==> src/rtl/seq_shifter_if.sv <==
// Shift unit handshake bundle.
// The master drives requests; the slave returns status and result.
interface seq_shifter_if;
   logic        Start;
   logic [1:0]  ShiftOp;
   logic [31:0] Operand;
   logic [31:0] ShiftAmt;
   logic        Flush;
   logic        Busy;
   logic        Done;
   logic [31:0] Result;

   modport master (
      output Start, ShiftOp, Operand, ShiftAmt, Flush,
      input  Busy, Done, Result
   );

   modport slave (
      input  Start, ShiftOp, Operand, ShiftAmt, Flush,
      output Busy, Done, Result
   );
endinterface

==> src/rtl/seq_shifter.sv <==
// Multi-cycle barrel-free shifter: one bit per cycle.
// SLL/SRL/SRA/ROTR, amount from ShiftAmt[4:0].
module seq_shifter (
   input  logic       Clk,
   input  logic       Rst,
   seq_shifter_if.slave bus
);

   localparam logic [0:0] IDLE  = 1'b0;
   localparam logic [0:0] SHIFT = 1'b1;

   logic [0:0]  state;
   logic [31:0] work;
   logic [31:0] shifted;
   logic [1:0]  op;
   logic [4:0]  cnt;
   logic        busy;
   logic        done;
   logic [31:0] result;

   // Upper amount bits carry no meaning for a 32-bit shift.
   logic unused_amt;
   assign unused_amt = ^bus.ShiftAmt[31:5];

   // One-bit step of the working value for the captured op.
   always_comb begin
      shifted = work;
      unique case (op)
         2'b00:   shifted = {work[30:0], 1'b0};
         2'b01:   shifted = {1'b0, work[31:1]};
         2'b10:   shifted = {work[31], work[31:1]};
         default: shifted = {work[0], work[31:1]};
      endcase
   end

   // Control FSM, datapath registers and registered outputs.
   always_ff @(posedge Clk) begin
      if (Rst) begin
         state  <= IDLE;
         work   <= '0;
         op     <= '0;
         cnt    <= '0;
         busy   <= 1'b0;
         done   <= 1'b0;
         result <= '0;
      end else begin
         done <= 1'b0;
         unique case (state)
            IDLE: begin
               if (bus.Start && !bus.Flush) begin
                  work  <= bus.Operand;
                  op    <= bus.ShiftOp;
                  cnt   <= bus.ShiftAmt[4:0];
                  busy  <= 1'b1;
                  state <= SHIFT;
               end
            end
            default: begin
               if (bus.Flush) begin
                  busy  <= 1'b0;
                  state <= IDLE;
               end else if (cnt != 5'd0) begin
                  work <= shifted;
                  cnt  <= cnt - 5'd1;
               end else begin
                  result <= work;
                  done   <= 1'b1;
                  busy   <= 1'b0;
                  state  <= IDLE;
               end
            end
         endcase
      end
   end

   assign bus.Busy   = busy;
   assign bus.Done   = done;
   assign bus.Result = result;

endmodule

==> src/flat_wrapper.sv <==
// flat-port wrapper written by rule: the top's interface ports become plain ports
module seq_shifter_flat 
  (Clk, Rst, bus_Start, bus_ShiftOp, bus_Operand, bus_ShiftAmt, bus_Flush, bus_Busy, bus_Done, bus_Result);
  seq_shifter_if bus_i ();
  input  logic Clk;
  input  logic Rst;
  input wire logic [$bits(bus_i.Start)-1:0] bus_Start;
  input wire logic [$bits(bus_i.ShiftOp)-1:0] bus_ShiftOp;
  input wire logic [$bits(bus_i.Operand)-1:0] bus_Operand;
  input wire logic [$bits(bus_i.ShiftAmt)-1:0] bus_ShiftAmt;
  input wire logic [$bits(bus_i.Flush)-1:0] bus_Flush;
  output wire logic [$bits(bus_i.Busy)-1:0] bus_Busy;
  output wire logic [$bits(bus_i.Done)-1:0] bus_Done;
  output wire logic [$bits(bus_i.Result)-1:0] bus_Result;
  assign bus_i.Start = bus_Start;
  assign bus_i.ShiftOp = bus_ShiftOp;
  assign bus_i.Operand = bus_Operand;
  assign bus_i.ShiftAmt = bus_ShiftAmt;
  assign bus_i.Flush = bus_Flush;
  assign bus_Busy = bus_i.Busy;
  assign bus_Done = bus_i.Done;
  assign bus_Result = bus_i.Result;
  seq_shifter u_core (.Clk(Clk), .Rst(Rst), .bus(bus_i));
endmodule
==> config.mk <==
export PLATFORM = asap7
export DESIGN_NAME = seq_shifter_flat
export DESIGN_NICKNAME = d
export VERILOG_FILES = /design/src/rtl/seq_shifter_if.sv /design/src/rtl/seq_shifter.sv /design/src/flat_wrapper.sv
export SDC_FILE = /design/constraint.sdc
export NUM_CORES = 1
export LEC_CHECK = 0
export BUFFER_PORTS_ARGS = -buffer_cell BUFx2_ASAP7_75t_R
export CORE_ASPECT_RATIO = 1.25
export CORE_UTILIZATION = 59
export CORNER = TC
export DETAILED_ROUTE_END_ITERATION = 7
export PLACE_DENSITY = 0.93
export SLEW_MARGIN = 20
export SYNTH_ARGS = -nofsm -noshare
export SYNTH_HDL_FRONTEND = slang
export SYNTH_SLANG_ARGS = --single-unit
==> constraint.sdc <==
# times in ps, capacitances in fF
create_clock -name Clk -period 530 [get_ports Clk]
set_input_delay 26.5 -clock Clk [delete_from_list [all_inputs] [get_ports Clk]]
set_output_delay 26.5 -clock Clk [all_outputs]
set_load 2 [all_outputs]
Word-level counts from Yosys, hierarchy flattened
Index checks and enable logic that the tools add are counted.
- output and inout bits: 34
- register bits: 74
- input port bits: 70
- logic and storage cells: 47
- muxes and demuxes: 18
- $add $sub $neg: 1
- equality and inequality tests: 6
- reductions and logical operators: 11
- bitwise operators: 3
- operator list (operator ; number):
    32-bit 2-to-1 mux ; 4
    32-bit case mux with 3 select lines ; 1
    5-bit 2-to-1 mux ; 4
    1-bit 2-to-1 mux ; 9
    2-bit != test (second input constant) ; 3
    3-bit AND reduction ; 2
    5-bit nonzero test ; 1
    5-bit by 1-bit subtractor with 5-bit output (second input constant) ; 1
    2-bit AND reduction ; 2
    4-bit AND reduction ; 1
    3-bit != test (second input constant) ; 1
    1-bit NOT ; 3
    3-bit OR reduction ; 1
    2-bit by 1-bit == test with 1-bit output (second input constant) ; 1
    2-bit == test (second input constant) ; 1
    2-bit logical NOT ; 1
    2-bit nonzero test ; 1
    1-bit logical AND ; 1
    1-bit logical NOT ; 1

Logic depth before layout (Yosys ltp)
Gate-level depths: netlist (run 1).
- word-level depth: 5
- mapped depth: 7
- gate-level depth less buffers: 4

Worst setup path after synthesis (run 1)
OpenSTA, ideal clock, no wires.
- kind: reg-to-reg
- from: reg u_core.state
- to: reg u_core.work[23]
- slack: 279.9 ps
- period minus slack after synthesis: 250.1 ps
- library setup time: 21.5 ps
- cell stages (with the launch flop): 8
- arrival: 228.6 ps
- cell sequence: DFFHQNx1 INVx3 OA21x2 BUFx2 AO21x1 BUFx3 BUFx6f OAI22x1
- cells in the longest elaborated chain, start to end: 2
- ends and longest elaborated chain (element ; RTL line ; text):
    from (decl) ; seq_shifter.sv:12 ; logic [0:0] state;
    from (signal assigned) ; seq_shifter.sv:39 ; state <= IDLE;
    from (signal assigned) ; seq_shifter.sv:55 ; state <= SHIFT;
    from (signal assigned) ; seq_shifter.sv:61 ; state <= IDLE;
    2-bit != test (no line) or 2-bit nonzero test (tied branches) ; -- ;
    3-bit AND reduction (no line) ; -- ;
    to (signal assigned) ; seq_shifter.sv:51 ; work <= bus.Operand;
    to (signal assigned) ; seq_shifter.sv:63 ; work <= shifted;
    to (decl) ; seq_shifter.sv:13 ; logic [31:0] work;
Parallel ways exist; a longest one is shown, timed or not.
A chain may end at the register's enable or synchronous reset.

Worst setup path after layout (run 1)
- from: reg u_core.cnt[0]
- to: reg u_core.work[19]
- cells in the longest elaborated chain, start to end: 3
- ends and longest elaborated chain (element ; RTL line ; text):
    from (decl) ; seq_shifter.sv:16 ; logic [4:0] cnt;
    from (signal assigned) ; seq_shifter.sv:53 ; cnt <= bus.ShiftAmt[4:0];
    from (signal assigned) ; seq_shifter.sv:64 ; cnt <= cnt - 5'd1;
    5-bit nonzero test ; seq_shifter.sv:62 ; end else if (cnt != 5'd0) begin
    2-bit != test (no line) ; -- ;
    3-bit AND reduction (no line) ; -- ;
No other way between the ends.

==> impl_metrics.py, run 1 <==
metrics = {
    "place": {
        "placed_cell_area_sq_um": 59.8,
        "post-place-ws_ps": 227,
        "hpwl_um": 670,
        "gp_congestion": 0.546,
        "numPortBuffers": 76,
    },
    "setup_path": {
        "crit_slowest_cell": "AO21x2",
        "cp.arrival_ps": 368,
        "crit_type": "reg -> reg",
        "cp-start-kind": "flop",
        "crit_path_end_kind": "flop",
        "crit_fanout": 32,
        "crit_chain": "AND5x2 > NAND2x2 > AO21x2 > OAI22x1",
        "cpPeakStageDelay_ps": 98,
        "required_ps": 576,
    },
    "global_routing": {
        "grt-busiest-layer": "M3",
        "grt_pass1_vias": 3907,
        "grt_max_degree": 75,
        "m2_usage": 0.194,
        "grt_pass1_wl_um": 1710,
        "grt_use_m4": 0.0391,
        "use_m3": 0.201,
        "track_usage": 0.0957,
        "gr-total-overflow": 0,
    },
    "power_and_ir_drop": {
        "p_total_w": 0.000398,
        "leakage_nw": 57.3,
        "vdd_drop_max_mv": 2.23,
        "power_density_nw_per_um2": 6120,
    },
    "clock_network": {
        "htreeDepth": 3,
        "numCtsBuffers": 9,
        "cts_root_buffer": "BUFx2",
        "clkTransAtPathRegs_ps": 40,
        "clk_path_buf_depth": 2,
        "cts_tree": "built",
        "postCtsSetupBuffers": 0,
        "clk_latency_ps": 66,
        "clock_sinks": 74,
    },
    "yosys": {
        "ys.flop_type": "DFFHQNx1",
        "yosysSeqAreaShare": 0.389,
        "synth_seq_cells": 74,
        "synth.avg_cell_area_sq_um": 0.131,
        "syn-num-nets": 492,
        "synth.cell_area_sq_um": 55.4,
        "ys_warn_count": 1,
        "synth-async-reset-ratio": 0,
        "syn_inst": 422,
        "yosysUniqueCellTypes": 31,
    },
    "routing": {
        "wirelength_um": 1060,
        "drt_first_pass_iters": 4,
        "wl_per_cell_um": 1.76,
        "antenna_left": 0,
        "drt_iter0_markers": 146,
        "drc": 0,
        "routed_via_density": 6.87,
        "via_count": 4137,
    },
    "run": {
        "drv_cap": 0,
    },
    "sta": {
        "finalClockSkew_ps": 6.69,
        "final.setup.tns_ps": 0,
        "rsz0062_at_grt": "false",
        "setup_slack_ps": 208,
        "slew_viol_final": 0,
        "hold_viol": 0,
        "slew_headroom": 0.242,
        "fin_hold_ws_ps": 7.81,
        "finalSetupViolCount": 0,
        "max_freq_ghz": 3.11,
        "fin_crit_ps": 322,
        "tightest_slew_ps": 243,
        "post-route-period-util": 0.607,
    },
    "hold_path": {
        "hold_class": "in -> reg",
    },
    "cells_and_area": {
        "syn_to_final_growth_pct": 17.4,
        "drive_gt1_frac": 0.433,
        "num_antenna_cells": 0,
        "final_cell_area_sq_um": 65.1,
        "nets": 589,
    },
    "floorplanning": {
        "die_h_um": 12.8,
        "start_util": 0.609,
        "core-area_sq_um": 91.0,
        "die_x_um": 10.7,
        "rows": 39,
        "dieArea_sq_um": 137,
        "pin_count": 104,
    },
    "outcome": {
        "status": "complete, no violations",
    },
}
==> layer usage <==
metal | vias up | wire length (um)
M7 | - | 0
M3 | 274 | 553
M2 | 2167 | 354
M5 | 0 | 37
M6 | 0 | 0
M1 | 1651 | -
M4 | 45 | 114
==> layout make-up <==
type / count / area, sq um
clock buffers: 15 / 1.90
clock inverters: 1 / 0.102
fillers: 429 / 25.9
inverters: 43 / 1.91
multi-input cells: 266 / 28.1
flip-flops and latches: 74 / 21.6
well taps: 78 / 2.27
repair buffers: 125 / 9.17
==> state kept, by name, summed over array words and instances (netlist names) <==
name and count:
u_core.cnt 5, u_core.bus.Result 32, u_core.bus.Busy 1, u_core.state 1, u_core.bus.Done 1, u_core.work 32
u_core.op 2
==> power breakdown <==
group	internal [W]	switching [W]	leakage [nW]
registers	0.000177	0.00000899	16.5
logic	0.0000445	0.0000425	38.3
clock network	0.0000656	0.0000592	2.58
total	0.000287	0.000111	57.3
==> through the flow <==
| stage | util | instances |
|---|---|---|
| 3_3_place_gp | 0.657 | 541 |
| 4_1_cts | 0.713 | 600 |
| 5_1_grt | 0.715 | 602 |
| 2_1_floorplan | - | 422 |
| 6_report | 0.715 | 602 |
| 3_5_place_dp | 0.657 | 541 |
==> repair_timing <==
action | CTS | global route
hold endpoints to repair | 40 | 2
endpoints found under the setup margin | 0 | 0
hold buffers | 43 | 2
resized for setup | 0 | 0
==> final timing paths <==
| path | depth (start not counted) | start | endpoint | slack [ps] |
|---|---|---|---|---|
| setup / recovery | 4 | u_core.cnt[0] | u_core.work[19] | 208 |
| hold reg to reg | 1 | u_core.work[29] | u_core.work[29] | 60 |
| setup reg to reg | 4 | u_core.cnt[0] | u_core.work[19] | 208 |
| hold / removal | 5 | bus_Operand[10] | u_core.work[10] | 8 |
==> synthesized netlist by cell type (2+ instances only) <==
cell type / n / area, sq um
AND2x2: 4 / 0.350
AND3x1: 33 / 2.89
AO21x1: 34 / 2.97
AOI21x1: 4 / 0.467
BUFx12f: 3 / 0.787
BUFx2: 25 / 1.82
BUFx3: 5 / 0.437
BUFx4f: 3 / 0.350
BUFx6f: 3 / 0.437
DFFHQNx1: 74 / 21.6
INVx1: 42 / 1.84
NAND2x1: 65 / 5.69
NOR2x1: 3 / 0.262
OA211x2: 37 / 4.32
OA21x2: 34 / 3.47
OA31x2: 2 / 0.437
OAI21x1: 2 / 0.233
OAI22x1: 33 / 4.81
OR2x2: 2 / 0.175
OR3x1: 3 / 0.262
==> logic make-up (layout without fill, tap and decap cells) <==
logic type | count (synthesis) | in the layout | share of synthesized area
DFF | 74 | 74 | 0.389
AOI/OAI and AO/OA | 149 | 149 | 0.310
and+or+nand+nor | 117 | 117 | 0.197
buffers and inverters | 82 | 184 | 0.104
==> placed cells by master, fill, tap and decap left out, drive strengths merged <==
cell type / count
OR2: 2
BUF: 140
AND5: 1
OA211: 37
NOR3: 1
AND2: 4
AOI21: 4
NAND2: 66
NAND3: 1
DFFHQN: 74
OR3: 3
OAI21: 2
AO221: 1
AO21: 34
NOR2: 3
OA21: 34
INV: 44
AOI22: 1
AND4: 1
OR4: 1
OA31: 2
OAI22: 33
AOI211: 1
AND3: 34
==> critical path, delay by kind of cell, from the launching register on <==
kind,cells,cell delay (ps)
simple gates,2,79
compound gates,2,132
flops,1,80
Note: power is estimated with default switching activity, not from simulation.
==> inputs of run 2 (changes only) <==
ABC_AREA = 1   (was default)
CORE_UTILIZATION = 51   (was 59)
PLACE_DENSITY = 0.85   (was 0.93)
clock period = 270 ps   (was 530 ps; I/O delays follow)
==> impl_metrics.py, run 2 <==
metrics = {
    "setup_path": {
        "crit_chain": "NAND2x2 > NOR2x2 > NAND2x2 > AOI21x1 > BUFx6f > INVx2 > NAND2x1 > AOI21x1",
        "cpLargestDelayFamily": "simple AND/OR/NAND/NOR gates",
        "ff2ff_path_depth": 8,
        "crit_path_end_kind": "flop",
        "cp.arrival_ps": 307,
        "cp-start-kind": "flop",
        "cpPeakStageDelay_ps": 67,
        "path_depth": 8,
        "crit_type": "reg -> reg",
        "crit_slowest_cell": "DFFHQNx1",
        "worst-path-buf-inv": 2,
        "crit_fanout": 37,
        "required_ps": 320,
    },
    "clock_network": {
        "htreeDepth": 3,
        "clk_latency_ps": 63,
        "numCtsBuffers": 9,
        "clock_sinks": 74,
        "clk_path_buf_depth": 2,
        "cts_tree": "built",
        "cts_root_buffer": "BUFx4",
        "clkTransAtPathRegs_ps": 23,
    },
    "run": {
        "drv_cap": 0,
    },
    "sta": {
        "final.setup.tns_ps": 0,
        "finalClockSkew_ps": 3.04,
        "rsz0062_at_grt": "false",
        "post-route-period-util": 0.949,
        "finalSetupViolCount": 0,
        "fin_crit_ps": 256,
        "hold_viol": 0,
        "slew_headroom": 0.614,
        "max_freq_ghz": 3.90,
        "fin_hold_ws_ps": 3.11,
        "tightest_slew_ps": 124,
        "slew_viol_final": 0,
    },
    "hold_path": {
        "hold_class": "in -> reg",
        "hold_depth": 4,
    },
    "cells_and_area": {
        "syn_to_final_growth_pct": 18.6,
        "fin_cells": 733,
        "final_cell_area_sq_um": 77.1,
        "fin_util": 0.618,
        "regArea_sq_um": 21.6,
        "final_common_cell": "BUFx2",
        "fillers": 624,
        "nets": 706,
        "layout_common_cells": "BUFx2 (120), OAI21x1 (101), INVx1 (75), DFFHQNx1 (74), AOI21x1 (71)",
        "multi_input_area_sq_um": 36.3,
        "drive_gt1_frac": 0.340,
        "num_antenna_cells": 0,
    },
    "power_and_ir_drop": {
        "swShare": 0.306,
        "clock_power_share": 0.320,
        "power_density_nw_per_um2": 11700,
        "leakage_nw": 63.6,
        "intPower_w": 0.000628,
        "comb_power_share": 0.269,
        "pwr-share-seq": 0.411,
        "switchingPower_w": 0.000276,
        "vdd_drop_max_mv": 5.12,
    },
    "global_routing": {
        "grt_pass1_vias": 4416,
        "gr-total-overflow": 0,
        "grt_pass1_wl_um": 1870,
        "track_usage": 0.0797,
        "grt_max_degree": 46,
    },
    "yosys": {
        "synth_top_area_frac": 0.332,
        "ys_top_cells_by_area": "DFFHQNx1 (33%), OAI21x1 (18%), AOI21x1 (13%)",
        "synth.avg_cell_area_sq_um": 0.124,
        "syn_inst": 526,
        "netlist.top_cell.by_area": "DFFHQNx1",
        "synth.cell_area_sq_um": 65.0,
        "synth-async-reset-ratio": 0,
        "ys.flop_type": "DFFHQNx1",
        "yosysUniqueCellTypes": 25,
        "syn-num-nets": 596,
        "yosysSeqAreaShare": 0.332,
        "synthTopCellsByCount": "OAI21x1 (101), INVx1 (77), DFFHQNx1 (74), AOI21x1 (71), NOR2x1 (55)",
        "ys_warn_count": 1,
        "synth_seq_cells": 74,
        "synth.most_common_cell": "OAI21x1",
    },
    "routing": {
        "drt_iter0_markers": 100,
        "wl_m2_um": 385,
        "via_count": 4352,
        "dr_wl_m4_um": 57,
        "routed_via_density": 5.94,
        "antenna_left": 0,
        "drc": 0,
        "wirelength_um": 1060,
        "wl_per_cell_um": 1.45,
        "drt_first_pass_iters": 2,
        "route.m3.wl_um": 552,
    },
    "floorplanning": {
        "dieArea_sq_um": 177,
        "core-area_sq_um": 125,
        "start_util": 0.521,
        "die_h_um": 14.6,
        "pin_count": 104,
        "die_x_um": 12.1,
        "rows": 46,
    },
    "place": {
        "hpwl_um": 770,
        "placed_cell_area_sq_um": 71.6,
        "place_inst": 675,
        "numPortBuffers": 76,
        "gp_congestion": 0.509,
    },
    "outcome": {
        "status": "complete, no violations",
    },
}
## run 2: cell count changes after synthesis, sizes merged, moves of 3 or more
cell / delta
AND2: +34
AND3: -33
AO21: -28
AOI21: +67
BUF: -3
INV: +35
NAND2: -26
NOR2: +69
OA21: -31
OA211: -36
OAI21: +99
OAI22: -33
OR3: -3
## run 2: what timing repair did
action | 4_1_cts | 5_1_grt
endpoints found under the hold margin | 40 | 0
setup buffers | 0 | 0
gates resized for setup | 0 | 1
setup endpoints to repair | 0 | 2
hold buffers | 42 | 0
## run 2: per-layer routing
metal  share of wire  up-vias  global-route usage
M7                 0        -                   0
M6                 0        0                   0
M5             0.062        0              0.0434
M4             0.054       59              0.0154
M3              0.52      157               0.166
M2              0.36     2262               0.164
M1                 -     1874                   -
## run 2: path summary, 6_finish.rpt
check                        from                   end  slack (ps)
min                     bus_Flush       u_core.bus.Busy           3
max reg2reg         u_core.cnt[1]         u_core.cnt[3]          14
min reg2reg  u_core.bus.Result[1]  u_core.bus.Result[1]          53
max                 u_core.cnt[1]         u_core.cnt[3]          14
## run 2: layout make-up
cell class                 instances  area share
clock buffer                      15      0.0304
timing repair buffer             135       0.138
inverter                          78      0.0452
tap                               92      0.0348
sequential                        74       0.280
clock inverter                     1    0.000945
multi-input combinational        338       0.470
## run 2: cell families after synthesis
kind of cell	after synthesis	synth area share
xor+xnor	2	0.00493
flops	74	0.332
simple gates	153	0.228
compound gates	183	0.325
buf+inv	114	0.110
## run 2: power by group through the flow
stage | Clock, W | Sequential [W] | Combinational (W)
after floorplan | 0 | 0.000383 | 0.000206
after global placement | 0 | 0.000385 | 0.000230
after detailed placement | 0 | 0.000385 | 0.000233
after CTS | 0.000292 | 0.000371 | 0.000244
after global routing | 0.000303 | 0.000373 | 0.000257
final | 0.000290 | 0.000371 | 0.000243
## run 2: worst reg2reg max path, stage by stage, from the launching register on
cell	delay, ps
DFFHQNx1	67
NAND2x2	22
NOR2x2	18
NAND2x2	17
AOI21x1	19
BUFx6f	35
INVx2	40
NAND2x1	13
AOI21x1	13
## run 2: per-stage QoR
| stage | total power, W | setup WS, ps |
|---|---|---|
| floorplan | 0.000588 | 7.89 |
| detailed placement | 0.000618 | 14.0 |
| finish | 0.000904 | 13.8 |
| global route | 0.000932 | 5.64 |
| CTS | 0.000908 | 13.4 |
| global placement | 0.000615 | 18.2 |
==> inputs of run 3 (changes only) <==
PLACE_DENSITY = 0.79   (was 0.85)
==> impl_metrics.py, run 3 (same netlist as run 2, synthesis figures left out) <==
metrics = {
    "setup_path": {
        "cpPeakStageDelay_ps": 69,
        "cpMostUsedCell": "NAND2x2",
        "cp-start-kind": "flop",
        "crit_fanout": 36,
        "crit_slowest_cell": "DFFHQNx1",
        "crit_type": "reg -> reg",
        "crit_path_end_kind": "flop",
        "cp.arrival_ps": 313,
        "crit_chain": "NAND2x2 > NOR2x2 > NAND2x2 > INVx1 > NAND2x1 > BUFx10 > OAI21x1 > AOI21x1",
        "required_ps": 320,
    },
    "sta": {
        "rsz0062_at_grt": "true",
        "final.setup.tns_ps": 0,
        "finalClockSkew_ps": 3.91,
        "fin_crit_ps": 263,
        "tightest_slew_ps": 90.2,
        "slew_viol_final": 0,
        "post-route-period-util": 0.973,
        "slew_headroom": 0.718,
        "max_freq_ghz": 3.81,
        "finalSetupViolCount": 0,
        "hold_viol": 0,
    },
    "routing": {
        "routed_via_density": 6.00,
        "via_count": 4425,
        "wirelength_um": 1080,
        "drc": 0,
        "drt_iter0_markers": 96,
        "wl_per_cell_um": 1.47,
        "antenna_left": 0,
        "drt_first_pass_iters": 2,
    },
    "power_and_ir_drop": {
        "vdd_drop_max_mv": 3.89,
        "power_density_nw_per_um2": 11100,
        "leakage_nw": 63.9,
        "p_total_w": 0.000854,
        "clock_power_share": 0.279,
        "comb_power_share": 0.287,
        "swShare": 0.325,
        "switchingPower_w": 0.000278,
        "pwr-share-seq": 0.435,
        "intPower_w": 0.000576,
    },
    "hold_path": {
        "hold_class": "in -> reg",
    },
    "clock_network": {
        "htreeDepth": 3,
        "clkTransAtPathRegs_ps": 23,
        "cts_root_buffer": "BUFx4",
        "clk_path_buf_depth": 2,
        "cts_tree": "built",
        "clock_sinks": 74,
        "clk_latency_ps": 64,
        "numCtsBuffers": 9,
    },
    "cells_and_area": {
        "nets": 710,
        "fillers": 677,
        "layout_common_cells": "BUFx2 (120), OAI21x1 (101), INVx1 (76), DFFHQNx1 (74), AOI21x1 (71)",
        "syn_to_final_growth_pct": 18.7,
        "num_antenna_cells": 0,
        "fin_util": 0.619,
        "drive_gt1_frac": 0.343,
        "final_common_cell": "BUFx2",
    },
    "global_routing": {
        "grt_max_degree": 45,
        "gr-total-overflow": 0,
        "grt_pass1_vias": 4494,
        "track_usage": 0.0806,
        "grt_pass1_wl_um": 1910,
    },
    "place": {
        "hpwl_um": 805,
        "gp_congestion": 0.515,
        "numPortBuffers": 76,
    },
    "floorplanning": {
        "die_h_um": 14.6,
        "start_util": 0.521,
        "core-area_sq_um": 125,
        "die_x_um": 12.1,
        "dieArea_sq_um": 177,
        "rows": 46,
        "pin_count": 104,
    },
    "outcome": {
        "status": "complete, no violations",
    },
    "run": {
        "drv_cap": 0,
    },
}
-- run 3: cell types whose count changed in the layout (fill, tap and decap cells not counted) --
cell,delta
BUFx3,-1
INVx5,+1
BUFx24,-2
BUFx10,+2
BUFx6f,+3
INVx2,-1
BUFx4f,+1
INVx1,+1
-- run 3: final timing paths --
| path | cells after the start | slack, ps | to | from |
|---|---|---|---|---|
| max | 8 | 7 | u_core.bus.Result[4] | u_core.cnt[1] |
| min reg2reg | 1 | 52 | u_core.bus.Result[9] | u_core.bus.Result[9] |
| max reg2reg | 8 | 7 | u_core.bus.Result[4] | u_core.cnt[1] |
| min | 6 | 6 | u_core.cnt[4] | bus_ShiftAmt[4] |
-- run 3: per-stage QoR --
step	instance area [sq um]	hold slack (ps)	cells	setup WS [ps]
floorplan	65.0	24.3	526	7.89
global placement	72.1	40.7	678	12.9
detailed placement	72.1	42.1	678	8.17
CTS	77.1	3.96	737	9.64
global route	77.2	2.64	737	-2.72
finish	77.2	6.14	737	7.28
-- run 3: repair_timing --
| action | in CTS | in global routing |
|---|---|---|
| resized for setup | 0 | 2 |
| endpoints found under the setup margin | 0 | 7 |
| setup buffers | 0 | 0 |
| hold buffers | 43 | 0 |
| hold endpoints to repair | 39 | 0 |
-- run 3: cell type report --
class                      count  area (sq um)  share of cell area
multi-input combinational    338          36.3               0.470
sequential                    74          21.6               0.280
timing repair buffer         139          11.3               0.146
clock inverter                 2         0.175             0.00227
clock buffer                  14          1.72              0.0223
inverter                      78          3.47              0.0449
tap                           92          2.68              0.0347
-- run 3: worst max-delay path, delay by kind of cell, from the launching register on --
kind / cells / cell delay (ps)
flops: 1 / 69
buf+inv: 2 / 53
simple gates: 4 / 82
compound gates: 2 / 34
-- run 3: per-layer routing --
layer	global-route usage	routed length, um
M7	0	0
M6	0	0
M5	0.0282	49
M4	0.0290	67
M3	0.171	562
M2	0.163	402
-- run 3: power by group through the flow --
| stage | sequential (W) | combinational (W) | clock [W] |
|---|---|---|---|
| after floorplan | 0.000383 | 0.000206 | 0 |
| after global placement | 0.000384 | 0.000232 | 0 |
| after detailed placement | 0.000385 | 0.000235 | 0 |
| after CTS | 0.000372 | 0.000246 | 0.000240 |
| after global routing | 0.000373 | 0.000258 | 0.000250 |
| final | 0.000371 | 0.000245 | 0.000238 |
